[src/rtl/dut_param_pkg.sv]
// Shared constants and FSM state type for the depth frame streamer.
// Latency: n/a (declarations only).
// Backpressure: n/a.
package dut_param_pkg;

  localparam int c_depth_bit        = 8;
  localparam int c_dim_bit          = 8;
  localparam int c_depth_sram_a_bit = 16;

  typedef enum logic [1:0] {
    IDLE   = 2'd0,
    STREAM = 2'd1,
    FINISH = 2'd2
  } state_t;

endpackage

[src/rtl/depth_stream_skid.sv]
// Two-entry synchronous FIFO holding SRAM read data until the sink takes it.
// Latency: a push is visible on data_out the cycle after it is written.
// Backpressure: none internally; the caller must never push when full or pop when empty.
module depth_stream_skid #(
  parameter int p_width = 8
) (
  input  logic               clk,
  input  logic               rst_n,
  input  logic               push,
  input  logic [p_width-1:0] data_in,
  input  logic               pop,
  output logic [p_width-1:0] data_out,
  output logic [1:0]         count
);

  logic [p_width-1:0] mem_q [2];
  logic [p_width-1:0] mem_d [2];
  logic               wr_ptr_q, wr_ptr_d;
  logic               rd_ptr_q, rd_ptr_d;
  logic [1:0]         cnt_q, cnt_d;

  // Next-state: write slot on push, advance pointers, track occupancy.
  always_comb begin
    mem_d    = mem_q;
    wr_ptr_d = wr_ptr_q ^ push;
    rd_ptr_d = rd_ptr_q ^ pop;
    cnt_d    = cnt_q + {1'b0, push} - {1'b0, pop};
    if (push) begin
      mem_d[wr_ptr_q] = data_in;
    end
  end

  // Storage and pointer registers; storage is cleared so the head reads 0 after reset.
  always_ff @(posedge clk or negedge rst_n) begin
    if (!rst_n) begin
      mem_q[0] <= '0;
      mem_q[1] <= '0;
      wr_ptr_q <= 1'b0;
      rd_ptr_q <= 1'b0;
      cnt_q    <= 2'd0;
    end else begin
      mem_q    <= mem_d;
      wr_ptr_q <= wr_ptr_d;
      rd_ptr_q <= rd_ptr_d;
      cnt_q    <= cnt_d;
    end
  end

  assign data_out = mem_q[rd_ptr_q];
  assign count    = cnt_q;

endmodule

[src/rtl/depth_frame_streamer.sv]
// Streams a W x H raster depth image from SRAM as a framed valid/ready pixel stream.
// Latency: first read with FRAME_START, first VALID 2 cycles later, 1 pixel/cycle with ready high.
// Backpressure: read credits (fifo + inflight <= 2) stall SRAM reads; no data loss. Macro DEPTH_STREAM_EOL_EN adds o_DEPTH_EOL.
module depth_frame_streamer
  import dut_param_pkg::*;
#(
  parameter int p_depth_bit        = c_depth_bit,
  parameter int p_dim_bit          = c_dim_bit,
  parameter int p_depth_sram_a_bit = c_depth_sram_a_bit
) (
  input  logic                          i_CLK,
  input  logic                          i_RSTn,
  input  logic [p_dim_bit-1:0]          i_WIDTH,
  input  logic [p_dim_bit-1:0]          i_HEIGHT,
  input  logic                          i_START,
  output logic                          o_BUSY,
  output logic                          o_FRAME_START,
  output logic                          o_FRAME_FINISH,
  output logic                          o_DEPTH_XDS_OUT_VALID,
  input  logic                          i_DEPTH_XDS_OUT_READY,
  output logic [p_depth_bit-1:0]        o_DEPTH,
  output logic                          o_DEPTH_SRAM_CEN,
  output logic                          o_DEPTH_SRAM_WEN,
  output logic [p_depth_sram_a_bit-1:0] o_DEPTH_SRAM_A,
  input  logic [p_depth_bit-1:0]        i_DEPTH_SRAM_Q
`ifdef DEPTH_STREAM_EOL_EN
  ,
  output logic                          o_DEPTH_EOL
`endif
);

  // FIFO entry: {eol (optional), last-of-frame, pixel}.
`ifdef DEPTH_STREAM_EOL_EN
  localparam int c_fifo_w = p_depth_bit + 2;
`else
  localparam int c_fifo_w = p_depth_bit + 1;
`endif

  localparam logic [p_dim_bit-1:0]          c_dim_one  = {{(p_dim_bit-1){1'b0}}, 1'b1};
  localparam logic [p_depth_sram_a_bit-1:0] c_addr_one = {{(p_depth_sram_a_bit-1){1'b0}}, 1'b1};

  state_t                        state_q, state_d;
  logic [p_dim_bit-1:0]          w_q, w_d, h_q, h_d;
  logic [p_dim_bit-1:0]          col_q, col_d, row_q, row_d;
  logic [p_depth_sram_a_bit-1:0] addr_q, addr_d;
  logic                          rd_left_q, rd_left_d;
  logic                          inflight_q, inflight_d;
  logic                          infl_last_q, infl_last_d;
  logic                          frame_start_q, frame_start_d;
`ifdef DEPTH_STREAM_EOL_EN
  logic                          infl_eol_q, infl_eol_d;
`endif

  logic [c_fifo_w-1:0] fifo_in, fifo_out;
  logic [1:0]          fifo_cnt;
  logic                fifo_vld, pop, issue, head_last;
  logic                col_last, row_last;
  logic [2:0]          credit;

  assign fifo_vld  = (fifo_cnt != 2'd0);
  assign pop       = fifo_vld & i_DEPTH_XDS_OUT_READY;
  assign head_last = fifo_out[p_depth_bit];
  assign col_last  = (col_q == (w_q - c_dim_one));
  assign row_last  = (row_q == (h_q - c_dim_one));

  // Occupancy after this cycle's pop, counting the read already in flight.
  assign credit = {1'b0, fifo_cnt} + {2'b0, inflight_q} - {2'b0, pop};
  assign issue  = (state_q == STREAM) && rd_left_q && (credit < 3'd2);

`ifdef DEPTH_STREAM_EOL_EN
  assign fifo_in = {infl_eol_q, infl_last_q, i_DEPTH_SRAM_Q};
`else
  assign fifo_in = {infl_last_q, i_DEPTH_SRAM_Q};
`endif

  depth_stream_skid #(
    .p_width (c_fifo_w)
  ) u_skid (
    .clk      (i_CLK),
    .rst_n    (i_RSTn),
    .push     (inflight_q),
    .data_in  (fifo_in),
    .pop      (pop),
    .data_out (fifo_out),
    .count    (fifo_cnt)
  );

  // Next-state: frame acceptance, raster read issue, and end-of-frame detection.
  always_comb begin
    state_d       = state_q;
    w_d           = w_q;
    h_d           = h_q;
    col_d         = col_q;
    row_d         = row_q;
    addr_d        = addr_q;
    rd_left_d     = rd_left_q;
    frame_start_d = 1'b0;
    inflight_d    = issue;
    infl_last_d   = issue & col_last & row_last;
`ifdef DEPTH_STREAM_EOL_EN
    infl_eol_d    = issue & col_last;
`endif
    case (state_q)
      IDLE: begin
        if (i_START) begin
          w_d           = i_WIDTH;
          h_d           = i_HEIGHT;
          col_d         = '0;
          row_d         = '0;
          addr_d        = '0;
          frame_start_d = 1'b1;
          if ((i_WIDTH == '0) || (i_HEIGHT == '0)) begin
            rd_left_d = 1'b0;
            state_d   = FINISH;
          end else begin
            rd_left_d = 1'b1;
            state_d   = STREAM;
          end
        end
      end
      STREAM: begin
        if (issue) begin
          addr_d = addr_q + c_addr_one;
          if (col_last) begin
            col_d = '0;
            row_d = row_q + c_dim_one;
            if (row_last) begin
              rd_left_d = 1'b0;
            end
          end else begin
            col_d = col_q + c_dim_one;
          end
        end
        if (pop && head_last) begin
          state_d = FINISH;
        end
      end
      FINISH: begin
        // An empty frame enters here alongside FRAME_START; hold one more cycle so the pulses do not overlap.
        if (!frame_start_q) begin
          state_d = IDLE;
        end
      end
      default: begin
        state_d = IDLE;
      end
    endcase
  end

  // Control registers; reset returns to IDLE with no pending reads.
  always_ff @(posedge i_CLK or negedge i_RSTn) begin
    if (!i_RSTn) begin
      state_q       <= IDLE;
      w_q           <= '0;
      h_q           <= '0;
      col_q         <= '0;
      row_q         <= '0;
      addr_q        <= '0;
      rd_left_q     <= 1'b0;
      inflight_q    <= 1'b0;
      infl_last_q   <= 1'b0;
      frame_start_q <= 1'b0;
`ifdef DEPTH_STREAM_EOL_EN
      infl_eol_q    <= 1'b0;
`endif
    end else begin
      state_q       <= state_d;
      w_q           <= w_d;
      h_q           <= h_d;
      col_q         <= col_d;
      row_q         <= row_d;
      addr_q        <= addr_d;
      rd_left_q     <= rd_left_d;
      inflight_q    <= inflight_d;
      infl_last_q   <= infl_last_d;
      frame_start_q <= frame_start_d;
`ifdef DEPTH_STREAM_EOL_EN
      infl_eol_q    <= infl_eol_d;
`endif
    end
  end

  assign o_BUSY                = (state_q != IDLE);
  assign o_FRAME_START         = frame_start_q;
  assign o_FRAME_FINISH        = (state_q == FINISH) && !frame_start_q;
  assign o_DEPTH_XDS_OUT_VALID = fifo_vld;
  assign o_DEPTH               = fifo_out[p_depth_bit-1:0];
  assign o_DEPTH_SRAM_CEN      = ~issue;
  assign o_DEPTH_SRAM_WEN      = 1'b1;
  assign o_DEPTH_SRAM_A        = addr_q;
`ifdef DEPTH_STREAM_EOL_EN
  assign o_DEPTH_EOL           = fifo_vld & fifo_out[p_depth_bit+1];
`endif

endmodule

[config.mk]
export PLATFORM = ihp-sg13g2
export DESIGN_NAME = depth_frame_streamer
export DESIGN_NICKNAME = d
export VERILOG_FILES = /design/src/rtl/dut_param_pkg.sv /design/src/rtl/depth_stream_skid.sv /design/src/rtl/depth_frame_streamer.sv
export SDC_FILE = /design/constraint.sdc
export NUM_CORES = 1
export LEC_CHECK = 0
export ABC_AREA = 0
export ABC_CLOCK_PERIOD_IN_PS = 2000
export BUFFER_PORTS_ARGS = -buffer_cell sg13g2_buf_1
export CAP_MARGIN = 20
export CORE_ASPECT_RATIO = 1.75
export CORE_MARGIN = 20
export CORE_UTILIZATION = 55
export CTS_BUF_LIST = sg13g2_buf_4
export DETAILED_ROUTE_END_ITERATION = 10
export GPL_TIMING_DRIVEN = 0
export HOLD_SLACK_MARGIN = 0.1
export PLACE_DENSITY = 0.79
export SLEW_MARGIN = 5
export SYNTH_ARGS = -nofsm -noshare
export SYNTH_HDL_FRONTEND = slang
export SYNTH_SLANG_ARGS = --single-unit
[constraint.sdc]
create_clock -name i_CLK -period 2 [get_ports i_CLK]
set_input_delay 0.2 -clock i_CLK [delete_from_list [all_inputs] [get_ports i_CLK]]
set_output_delay 0.2 -clock i_CLK [all_outputs]
set_load 0.005 [all_outputs]
After elaboration in Yosys (flattened, before gate mapping)
Cells that the tools add are included.
- word-level logic and storage cells: 93
- register bits after elaboration: 76
- output and inout port bits: 30
- bitwise operators: 8
- reduce and logical (&&, ||, !) cells: 18
- add/subtract/negate cells: 9
- $lt $le $gt $ge: 4
- equal/unequal tests: 10
- muxes and demuxes: 29
- operator list (cell ; count):
    $mux 8 ; 5
    $mux 9 ; 4
    $mux 16 ; 2
    $pmux 16 s2 ; 1
    $pmux 8 s2 ; 2
    $bwmux 18 ; 1
    $add 16x1->16 const B ; 1
    $add 8x1->8 const B ; 2
    $eq 8x8->1 ; 2
    $logic_not 8->1 ; 2
    $sub 8x1->8 const B ; 2
    $ne 2x2->1 const B ; 5
    $demux 9 s1 ; 1
    $mux 2 ; 4
    $mux 1 ; 7
    $pmux 2 s3 ; 1
    $reduce_and 3->1 ; 2
    $reduce_bool 2->1 ; 3
    $logic_and 1x1->1 ; 5
    $reduce_and 5->1 ; 1
    $ge 2x2->1 const B ; 2
    $not 1->2 ; 2
    $reduce_and 4->1 ; 1
    $add 2x1->3 ; 1
    other kinds (16) ; 19

Logic depth before layout (Yosys ltp)
Gate-level depths: netlist of the first run.
- depth in word-level cells: 7
- gate-level depth with buffers: 10
- mapped depth without buffers: 8

Hierarchy
Synthesis of the first run repeated with hierarchy kept, for this count alone.
- cell total of the unflattened synthesis: 391
- area total of the unflattened synthesis: 7291.9 sq um
- modules (own cells, without submodules) (module ; times used ; seq. area each (sq um) ; cells each ; area an instance (sq um)):
    depth_frame_streamer ; 1 ; 2645.4 ; 329 ; 5557.4
    depth_stream_skid ; 1 ; 1077.8 ; 62 ; 1734.5

Worst setup path before layout of the first run
No wires, ideal clock.
- kind: reg-to-reg
- from: reg w_q[1]
- to: reg row_q[0]
- path buffers: 1
- setup slack: 0.510 ns
- stages on the path, launching flop included: 9
- arrival time: 1.368 ns
- cell sequence: dfrbpq_1 -> nor4_2 -> xor2_1 -> a21oi_1 -> o21ai_1 -> nand3b_1 -> buf_4 -> a21oi_2 -> mux2_1
- longest elaborated chain between the ends: 4
- ends and longest elaborated chain (what ; line ; RTL):
    start, declared ; depth_frame_streamer.sv:43 ; logic [p_dim_bit-1:0] w_q, w_d, h_q, h_d;
    start signal, assigned ; depth_frame_streamer.sv:168 ; w_q <= w_d;
    $sub 8x1->8 ; depth_frame_streamer.sv:63 ; assign col_last = (col_q == (w_q - c_dim_one));
    $eq 8x8->1 ; depth_frame_streamer.sv:63 ;
    $ne 2x2->1 (no source line) ; - ;
    $reduce_and 4->1 (no source line) ; - ;
    end signal, assigned ; depth_frame_streamer.sv:171 ; row_q <= row_d;
    end, declared ; depth_frame_streamer.sv:44 ; logic [p_dim_bit-1:0] col_q, col_d, row_q, row_d;
No other way between the ends.
A chain may end at the register's enable or synchronous reset.

Worst setup path after layout of the first run
- from: reg state_q[1]
- to: reg addr_q[15], in the netlist o_DEPTH_SRAM_A[15]
- longest elaborated chain between the ends: 5
- elaborated cells on any way between the ends: 9
- classes of those cells: 3 x eq/ne; 1 x mux; 5 x reduce/logical
- ends and longest elaborated chain (what ; line ; RTL):
    start, declared ; depth_frame_streamer.sv:42 ; state_t state_q, state_d;
    start signal, assigned ; depth_frame_streamer.sv:167 ; state_q <= state_d;
    $eq 2x1->1 ; depth_frame_streamer.sv:68, depth_frame_streamer.sv:103 ;
    $logic_and 1x1->1 (2 in series) ; depth_frame_streamer.sv:68 ; assign issue = (state_q == STREAM) && rd_left_q && (credit < 3'd2);
    $ne 2x2->1 (no source line) ; - ;
    $reduce_and 3->1 (no source line) ; - ;
    end signal, assigned ; depth_frame_streamer.sv:172 ; addr_q <= addr_d;
    end, declared ; depth_frame_streamer.sv:45 ; logic [p_depth_sram_a_bit-1:0] addr_q, addr_d;
Parallel ways exist; a longest one is shown, timed or not.

==> results of run 1 <==
cells by family (layout without fill, tap and decap cells):
logic type | after synthesis | after routing | synth area share, %
AO/OA/AOI/OAI | 34 | 34 | 5.07
XOR/XNOR | 35 | 35 | 7.31
buffers and inverters | 29 | 148 | 2.87
flip-flops | 76 | 76 | 53.6
multiplexers | 44 | 44 | 11.5
other | 1 | 1 | 0.104
AND/OR/NAND/NOR | 151 | 151 | 19.5
layout make-up:
type / count / area (um2) / share of cell area [%]
buffer: 11 / 88.9 / 1.10
clock buffer: 17 / 247 / 3.04
clock inverter: 4 / 21.8 / 0.268
inverter: 18 / 111 / 1.36
multi-input combinational: 264 / 3020 / 37.2
sequential: 76 / 3720 / 45.9
tie: 1 / 7.26 / 0.0894
timing repair buffer: 98 / 902 / 11.1
where the power goes:
| group | switching [uW] | internal, uW |
|---|---|---|
| logic | 592 | 709 |
| clock network | 329 | 315 |
| registers | 266 | 2700 |
cell usage after synthesis, drive strengths merged (13+ instances only):
library cell	number
nor2	41
xor2	19
nand2	22
dfrbpq	76
nand3	13
mux2	44
o21ai	13
xnor2	16
inv	18
worst max-delay path: cells and delay by family (launching register included):
family / cells / cell delay, ps
and+or+nand+nor: 5 / 930
AOI/OAI and AO/OA: 2 / 120
buffers and inverters: 3 / 380
DFF: 1 / 220
routing by layer:
layer,GRT usage [%],vias up,part of all wire [%]
Metal5,0,-,0
Metal4,0,0,3.4
Metal3,9.97,78,38
Metal2,20.5,1356,58
Metal1,-,1573,-
how the worst max path moves through the flow:
| stage | from | to | slack [ps] | cells past startpoint |
|---|---|---|---|---|
| 3_3_place_gp | i_RSTn | col_q[6]$_DFFE_PN0P_ | -190 | 1 |
| 4_1_cts | w_q[2]$_DFFE_PN0P_ | row_q[0]$_DFFE_PN0P_ | 210 | 8 |
| 5_1_grt | state_q[1]$_DFFE_PN0P_ | o_DEPTH_SRAM_A[15]$_DFFE_PN0P_ | 50 | 10 |
| 2_1_floorplan | w_q[1]$_DFFE_PN0P_ | row_q[0]$_DFFE_PN0P_ | 510 | 8 |
| 3_5_place_dp | i_DEPTH_XDS_OUT_READY | o_DEPTH_SRAM_A[15]$_DFFE_PN0P_ | 200 | 9 |
| 6_report | state_q[1]$_DFFE_PN0P_ | o_DEPTH_SRAM_A[15]$_DFFE_PN0P_ | 210 | 10 |
state kept, by name (all words and copies together) (netlist names), 2 cells and up:
signal          cells
state_q             2
col_q               8
w_q                 8
o_DEPTH_SRAM_A     16
u_skid.count        2
h_q                 8
row_q               8
u_skid.mem_q       18
cell usage in the layout, fill, tap and decap left out, types with 2 or more instances in the layout:
cell,count
mux2_1,42
dlygate4sd3_1,21
nand2_1,22
nand2b_1,5
o21ai_1,13
xnor2_1,16
buf_4,18
nor4_1,8
a221oi_1,3
a21o_1,2
a22oi_1,5
a21oi_2,2
inv_1,21
buf_1,86
nor3_1,10
or2_1,7
mux2_2,2
and3_1,2
nor4_2,2
nor2_1,41
nor2b_1,11
nand3b_1,4
and2_1,11
dfrbpq_1,76
xor2_1,19
nand3_1,13
or3_1,3
nand4_1,11
a21oi_1,9
stage by stage:
step	cell area, um2	setup TNS, ps	total power [uW]
after detailed placement	7500	0	4280
after floorplan	6950	0	3850
final	8120	0	4910
after CTS	7890	0	4930
after global placement	7350	-13480	4180
after global routing	8120	0	5160
repair_timing:
action,4_1_cts,5_1_grt
resized for setup,0,0
hold endpoints to repair,7,16
hold buffers,7,14
==> results by group, run 1 <==
Run status
  – Status: finished, violations left
  – Violated checks: max-fanout violations

Critical path
  – FF-to-FF setup slack: 210 ps
  – CP max-delay cell: nor4_2
  – CP max FO: 8
  – Worst Path Arrival: 1950 ps
  – CP Launch Type: flip-flop
  – CP Class: reg -> reg
  – CP Data Required Time: 2170 ps
  – CP most frequent cell: or2_1
  – Worst setup EP type: flip-flop
  – Worst r2r path cells: 10
  – Max stage delay on crit path: about 280 ps
  – R2r startpoint: state_q[1]$_DFFE_PN0P_
  – CP cell instances: or2_1 -> or2_1 -> buf_2 -> inv_8 -> a21oi_2 -> buf_1 -> nor4_2 -> nand4_1 -> or3_1 -> a21oi_1
  – R2R Path End: o_DEPTH_SRAM_A[15]$_DFFE_PN0P_

Timing
  – RSZ-0062 raised after global routing: no
  – Final hold vios: 0
  – Final Critical Period: 1790 ps
  – Final setup violation count: 0
  – Worst-Margin Slew: 407 ps
  – Fin crit share: 89.3%
  – Hold_ws: about 120 ps
  – Max-fanout violation count: 1
  – Setup ws final: 214 ps
  – Max Slew Vio Count: 0
  – Maximum clock rate: 560 MHz
  – Worst Clk Skew: slightly below 5 ps
  – Slew margin rel.: 83.8%

GRT
  – Initial antenna violation count: 0
  – Pin count of the biggest net entering global routing: 17
  – GR Overflow Total: 0
  – All-Layer GR Usage: 7.31%
  – Vias in the first global route: 2886
  – First-pass GRT wire length: 19200 um

Floorplanning
  – CORE AREA: 12100 um2
  – # Taps: 0
  – Die height: 189 um
  – Num ports: 58
  – Starting Density: 57.2%
  – Die Area: around 24000 um2
  – Row count: 38
  – Die extent in x: 125 um

Routing
  – WL Metal3: ~4800 um
  – Metal4 Wirelength: 432 um
  – Drt wl/cell: 25.7 um
  – Metal2 wire length: 7310 um
  – Post-route ant nets: 0
  – DR pass1 iterations: 4
  – WL final: ~13000 um
  – Detailed-route via count: 3007
  – Vias per cell: 6.15
  – Remaining DRCs: 0
  – Initial DRC Count: 146

Synthesis
  – Post-Syn Area: 6950 um2
  – Syn Inst Count: 370
  – Post-synth top area cell: dfrbpq_1
  – Ranking of synthesized cells by area: dfrbpq_1 54%, mux2_1 11%, nor2_1 4.3%
  – Post-synth cell types: 32
  – Top FF cell, synth: dfrbpq_1
  – Syn nets: 398
  – Register area share after synthesis: around 54%
  – YS warnings: 1
  – Top cell type's share of synthesized area: a little over half
  – Seq cells post-synth: 76
  – Syn_area_per_cell: 18.8 um2

Final layout
  – Finished Layout Cells: 489
  – Net count, final: about 500
  – Synth-to-Final Area Change: 16.8%
  – # fillers: 568
  – Antenna cells: 0
  – Final Util: between 60 and 70%
  – Layout cell share with drive strength beyond 1: 5.32%

Placed design
  – # placed instances: between 400 and 500
  – Gpl congestion: a little over 0.5
  – Pre-CTS setup slack: 203 ps
  – Port buffer count: 56
  – Post-DP HPWL: 9580 um

Clock tree
  – Clock Sinks: 76
  – H-tree Lvls: 4
  – TritonCTS clock tree: built
  – Post-CTS setup buffers: 0
  – Max clock buf depth: 2
  – Clk slew on worst S/H paths: 40 ps
  – CTS Buf Count: 17
  – Clk root buf: buf_4
  – Clock Latency Late Sink: roughly 290 ps

Min path
  – Worst hold start: i_DEPTH_SRAM_Q[1]
  – Hold path endpoint: u_skid.mem_q[10]$_DFFE_PN0P_
  – Hold WC Path Type: in -> reg
  – Hold Path Depth: 2

Power
  – Peak supply drop: 7690 uV
  – Leak: 0.301 uW
  – Power Density: between 600 and 700 nW/um2

Flow run
  – Max-cap violations: 0
(Power assumes the default switching activity.)
==> inputs of run 2 (changes only) <==
--- a/config.mk
+++ b/config.mk
@@ -12,7 +12,7 @@
 export CORE_ASPECT_RATIO = 1.75
 export CORE_MARGIN = 20
 export CORE_UTILIZATION = 55
-export CTS_BUF_LIST = sg13g2_buf_4
+export CTS_BUF_LIST = sg13g2_buf_8
 export DETAILED_ROUTE_END_ITERATION = 10
 export GPL_TIMING_DRIVEN = 0
 export HOLD_SLACK_MARGIN = 0.1
==> run 2 against run 1 <==
  * The run still ends with max-fanout violations unresolved
  * Hold slack improved by 32 ps
  * Sequential share of layout area is 1.1 points higher
  * Worst setup slack worse by 10 ps
  * Sequential cell count did not move
  * Die area is the same
  * Combinational power is essentially flat
  * Register-to-register slack hardly changed
  * Critical path depth decreased by 2
  * Maximum frequency down 0.58%
  * Total power rose by 7.1%
  * Non-clock buffer count decreased by 21
  * Utilization fell by 1.6 points
  * Critical endpoint is now row_q[0]$_DFFE_PN0P_
==> results by group, run 2 (synthesis results as in run 1) <==
Routing
  – Metal4 Wirelength: 392 um (-9.3%)
  – WL final: 12100 um (-3.4%)
  – WL Metal3: 4720 um (-2.0%)
  – DR pass1 iterations: 4 (unchanged)
  – Metal2 wire length: 7020 um (-4.0%)
  – Top routing layer in use: Metal4
  – Vias per cell: 6.22 (+1.2%)
  – Drt wl/cell: 25.9 um (+0.93%)
  – Detailed-route via count: 2913 (-3.1%)
  – Post-route ant nets: 0 (unchanged)
  – Initial DRC Count: 150 (+2.7%)
  – Remaining DRCs: 0 (unchanged)

Timing
  – Slew margin rel.: 83.7% (about the same)
  – Maximum clock rate: 557 MHz (-0.58%)
  – Final hold vios: 0 (unchanged)
  – Hold_ws: 148 ps (+32.0 ps)
  – Setup ws final: 204 ps (-10.4 ps)
  – Setup_tns: 0 ps (unchanged)
  – Final setup violation count: 0 (unchanged)
  – RSZ-0062 raised after global routing: no
  – Max Slew Vio Count: 0 (unchanged)
  – Max-fanout violation count: 1 (unchanged)
  – Final Critical Period: 1800 ps (+10.4 ps)
  – Worst Clk Skew: 5.86 ps (+1.04 ps)
  – Worst-Margin Slew: 408 ps (+0.498 ps)
  – Fin crit share: 89.8% (+0.52 points)

Clock tree
  – Clock Latency Late Sink: 230 ps (-60 ps)
  – TritonCTS clock tree: built
  – Post-CTS setup buffers: 0 (unchanged)
  – Clk slew on worst S/H paths: 30 ps (about the same)
  – H-tree Lvls: 4 (unchanged)
  – Hold Buf Count CTS: 0 (-7)
  – Clock Sinks: 76 (unchanged)
  – CTS Buf Count: 17 (unchanged)
  – Max clock buf depth: 2 (unchanged)
  – Clk root buf: buf_8
  – Post-CTS sizing: 0 (unchanged)

Min path
  – Hold path endpoint: w_q[1]$_DFFE_PN0P_
  – Hold Path Depth: 3 (+1)
  – Worst hold start: i_WIDTH[1]
  – Hold WC Path Type: in -> reg

Power
  – Peak supply drop: 4500 uV (-41%)
  – Power Density: 664 nW/um2 (+9.7%)
  – Leak: 0.308 uW (+2.5%)
  – Pwr Total: 5260 uW (+7.1%)

GRT
  – GR Overflow Total: 0 (unchanged)
  – All-Layer GR Usage: 7.30% (about the same)
  – Vias in the first global route: 2862 (-0.83%)
  – Pin count of the biggest net entering global routing: 17 (unchanged)
  – Initial antenna violation count: 0 (unchanged)
  – First-pass GRT wire length: 19100 um (-0.45%)

Final layout
  – Max reg flops: 18 (unchanged)
  – Layout cell share with drive strength beyond 1: 5.56% (+0.24 points)
  – Antenna cells: 0 (unchanged)
  – Reg with most FFs: u_skid.mem_q
  – Most frequent cells in the layout: 86 x buf_1, 76 x dfrbpq_1, 42 x mux2_1
  – Net count, final: 494 (-4.1%)
  – Commonest non-fill, non-tap cell in the layout: buf_1
  – Synth-to-Final Area Change: 14.1%

Floorplanning
  – Die extent in x: 125 um (unchanged)
  – Row count: 38 (unchanged)
  – Starting Density: 57.2% (unchanged)
  – Die height: 189 um (unchanged)
  – CORE AREA: 12100 um2 (unchanged)
  – Die Area: 23600 um2 (unchanged)
  – Num ports: 58 (unchanged)
  – # Taps: 0 (unchanged)

Run status
  – Violated checks: max-fanout violations
  – Status: finished, violations left

Flow run
  – Max-cap violations: 0 (unchanged)

Critical path
  – CP Launch Type: flip-flop
  – R2r startpoint: w_q[2]$_DFFE_PN0P_
  – CP Data Required Time: 2110 ps (-60 ps)
  – Worst Path Arrival: 1900 ps (-50 ps)
  – Worst setup EP type: flip-flop
  – CP max FO: 8 (unchanged)
  – CP Class: reg -> reg
  – R2R Path End: row_q[0]$_DFFE_PN0P_
  – FF-to-FF setup slack: 200 ps (about the same)
  – Worst r2r path cells: 8 (-2)

Placed design
  – Gpl congestion: 0.510 (unchanged)
  – Pre-CTS setup slack: 203 ps (unchanged)
  – Post-DP HPWL: 9580 um (unchanged)
  – Port buffer count: 56 (unchanged)
[run 2: final cells by class]
type	instances	area (um2)
Clock buffer	17	401
Buffer	11	88.9
Inverter	18	111
Tie cell	1	7.26
Timing Repair Buffer	77	559
Multi-Input combinational cell	264	3020
Fill cell	593	4210
Clock inverter	4	21.8
Sequential cell	76	3720
[run 2: power by group]
part | internal (uW) | switching (uW)
combinational | 687 | 589
sequential | 2710 | 268
clock | 623 | 386
[run 2: worst max path at each step]
stage | end | startpoint | cells past startpoint
after floorplan | row_q[0]$_DFFE_PN0P_ | w_q[1]$_DFFE_PN0P_ | 8
after global placement | col_q[6]$_DFFE_PN0P_ | i_RSTn | 1
after detailed placement | o_DEPTH_SRAM_A[15]$_DFFE_PN0P_ | i_DEPTH_XDS_OUT_READY | 9
after CTS | row_q[0]$_DFFE_PN0P_ | w_q[2]$_DFFE_PN0P_ | 8
after global routing | o_DEPTH_SRAM_A[15]$_DFFE_PN0P_ | state_q[1]$_DFFE_PN0P_ | 10
final | row_q[0]$_DFFE_PN0P_ | w_q[2]$_DFFE_PN0P_ | 8
[run 2: worst max-delay path, stage by stage (launching register included)]
cell      delay [ps]
dfrbpq_1         220
nor4_2           220
xor2_1           150
a21oi_1           80
o21ai_1          350
nand3b_1         160
buf_4            120
a21oi_2          180
mux2_1           200
[run 2: routing by layer]
metal | track usage [%] | vias to the layer above
Metal5 | 0 | -
Metal4 | 0 | 0
Metal3 | 10.0 | 73
Metal2 | 20.5 | 1307
Metal1 | - | 1533
[run 2: per-stage QoR]
stage,instances,utilization (%),instance area (um2)
4_1_cts,468,65.3,7930
5_1_grt,468,65.3,7930
2_1_floorplan,370,-,6950
3_5_place_dp,447,61.8,7500
6_report,468,65.3,7930
3_3_place_gp,426,60.6,7350
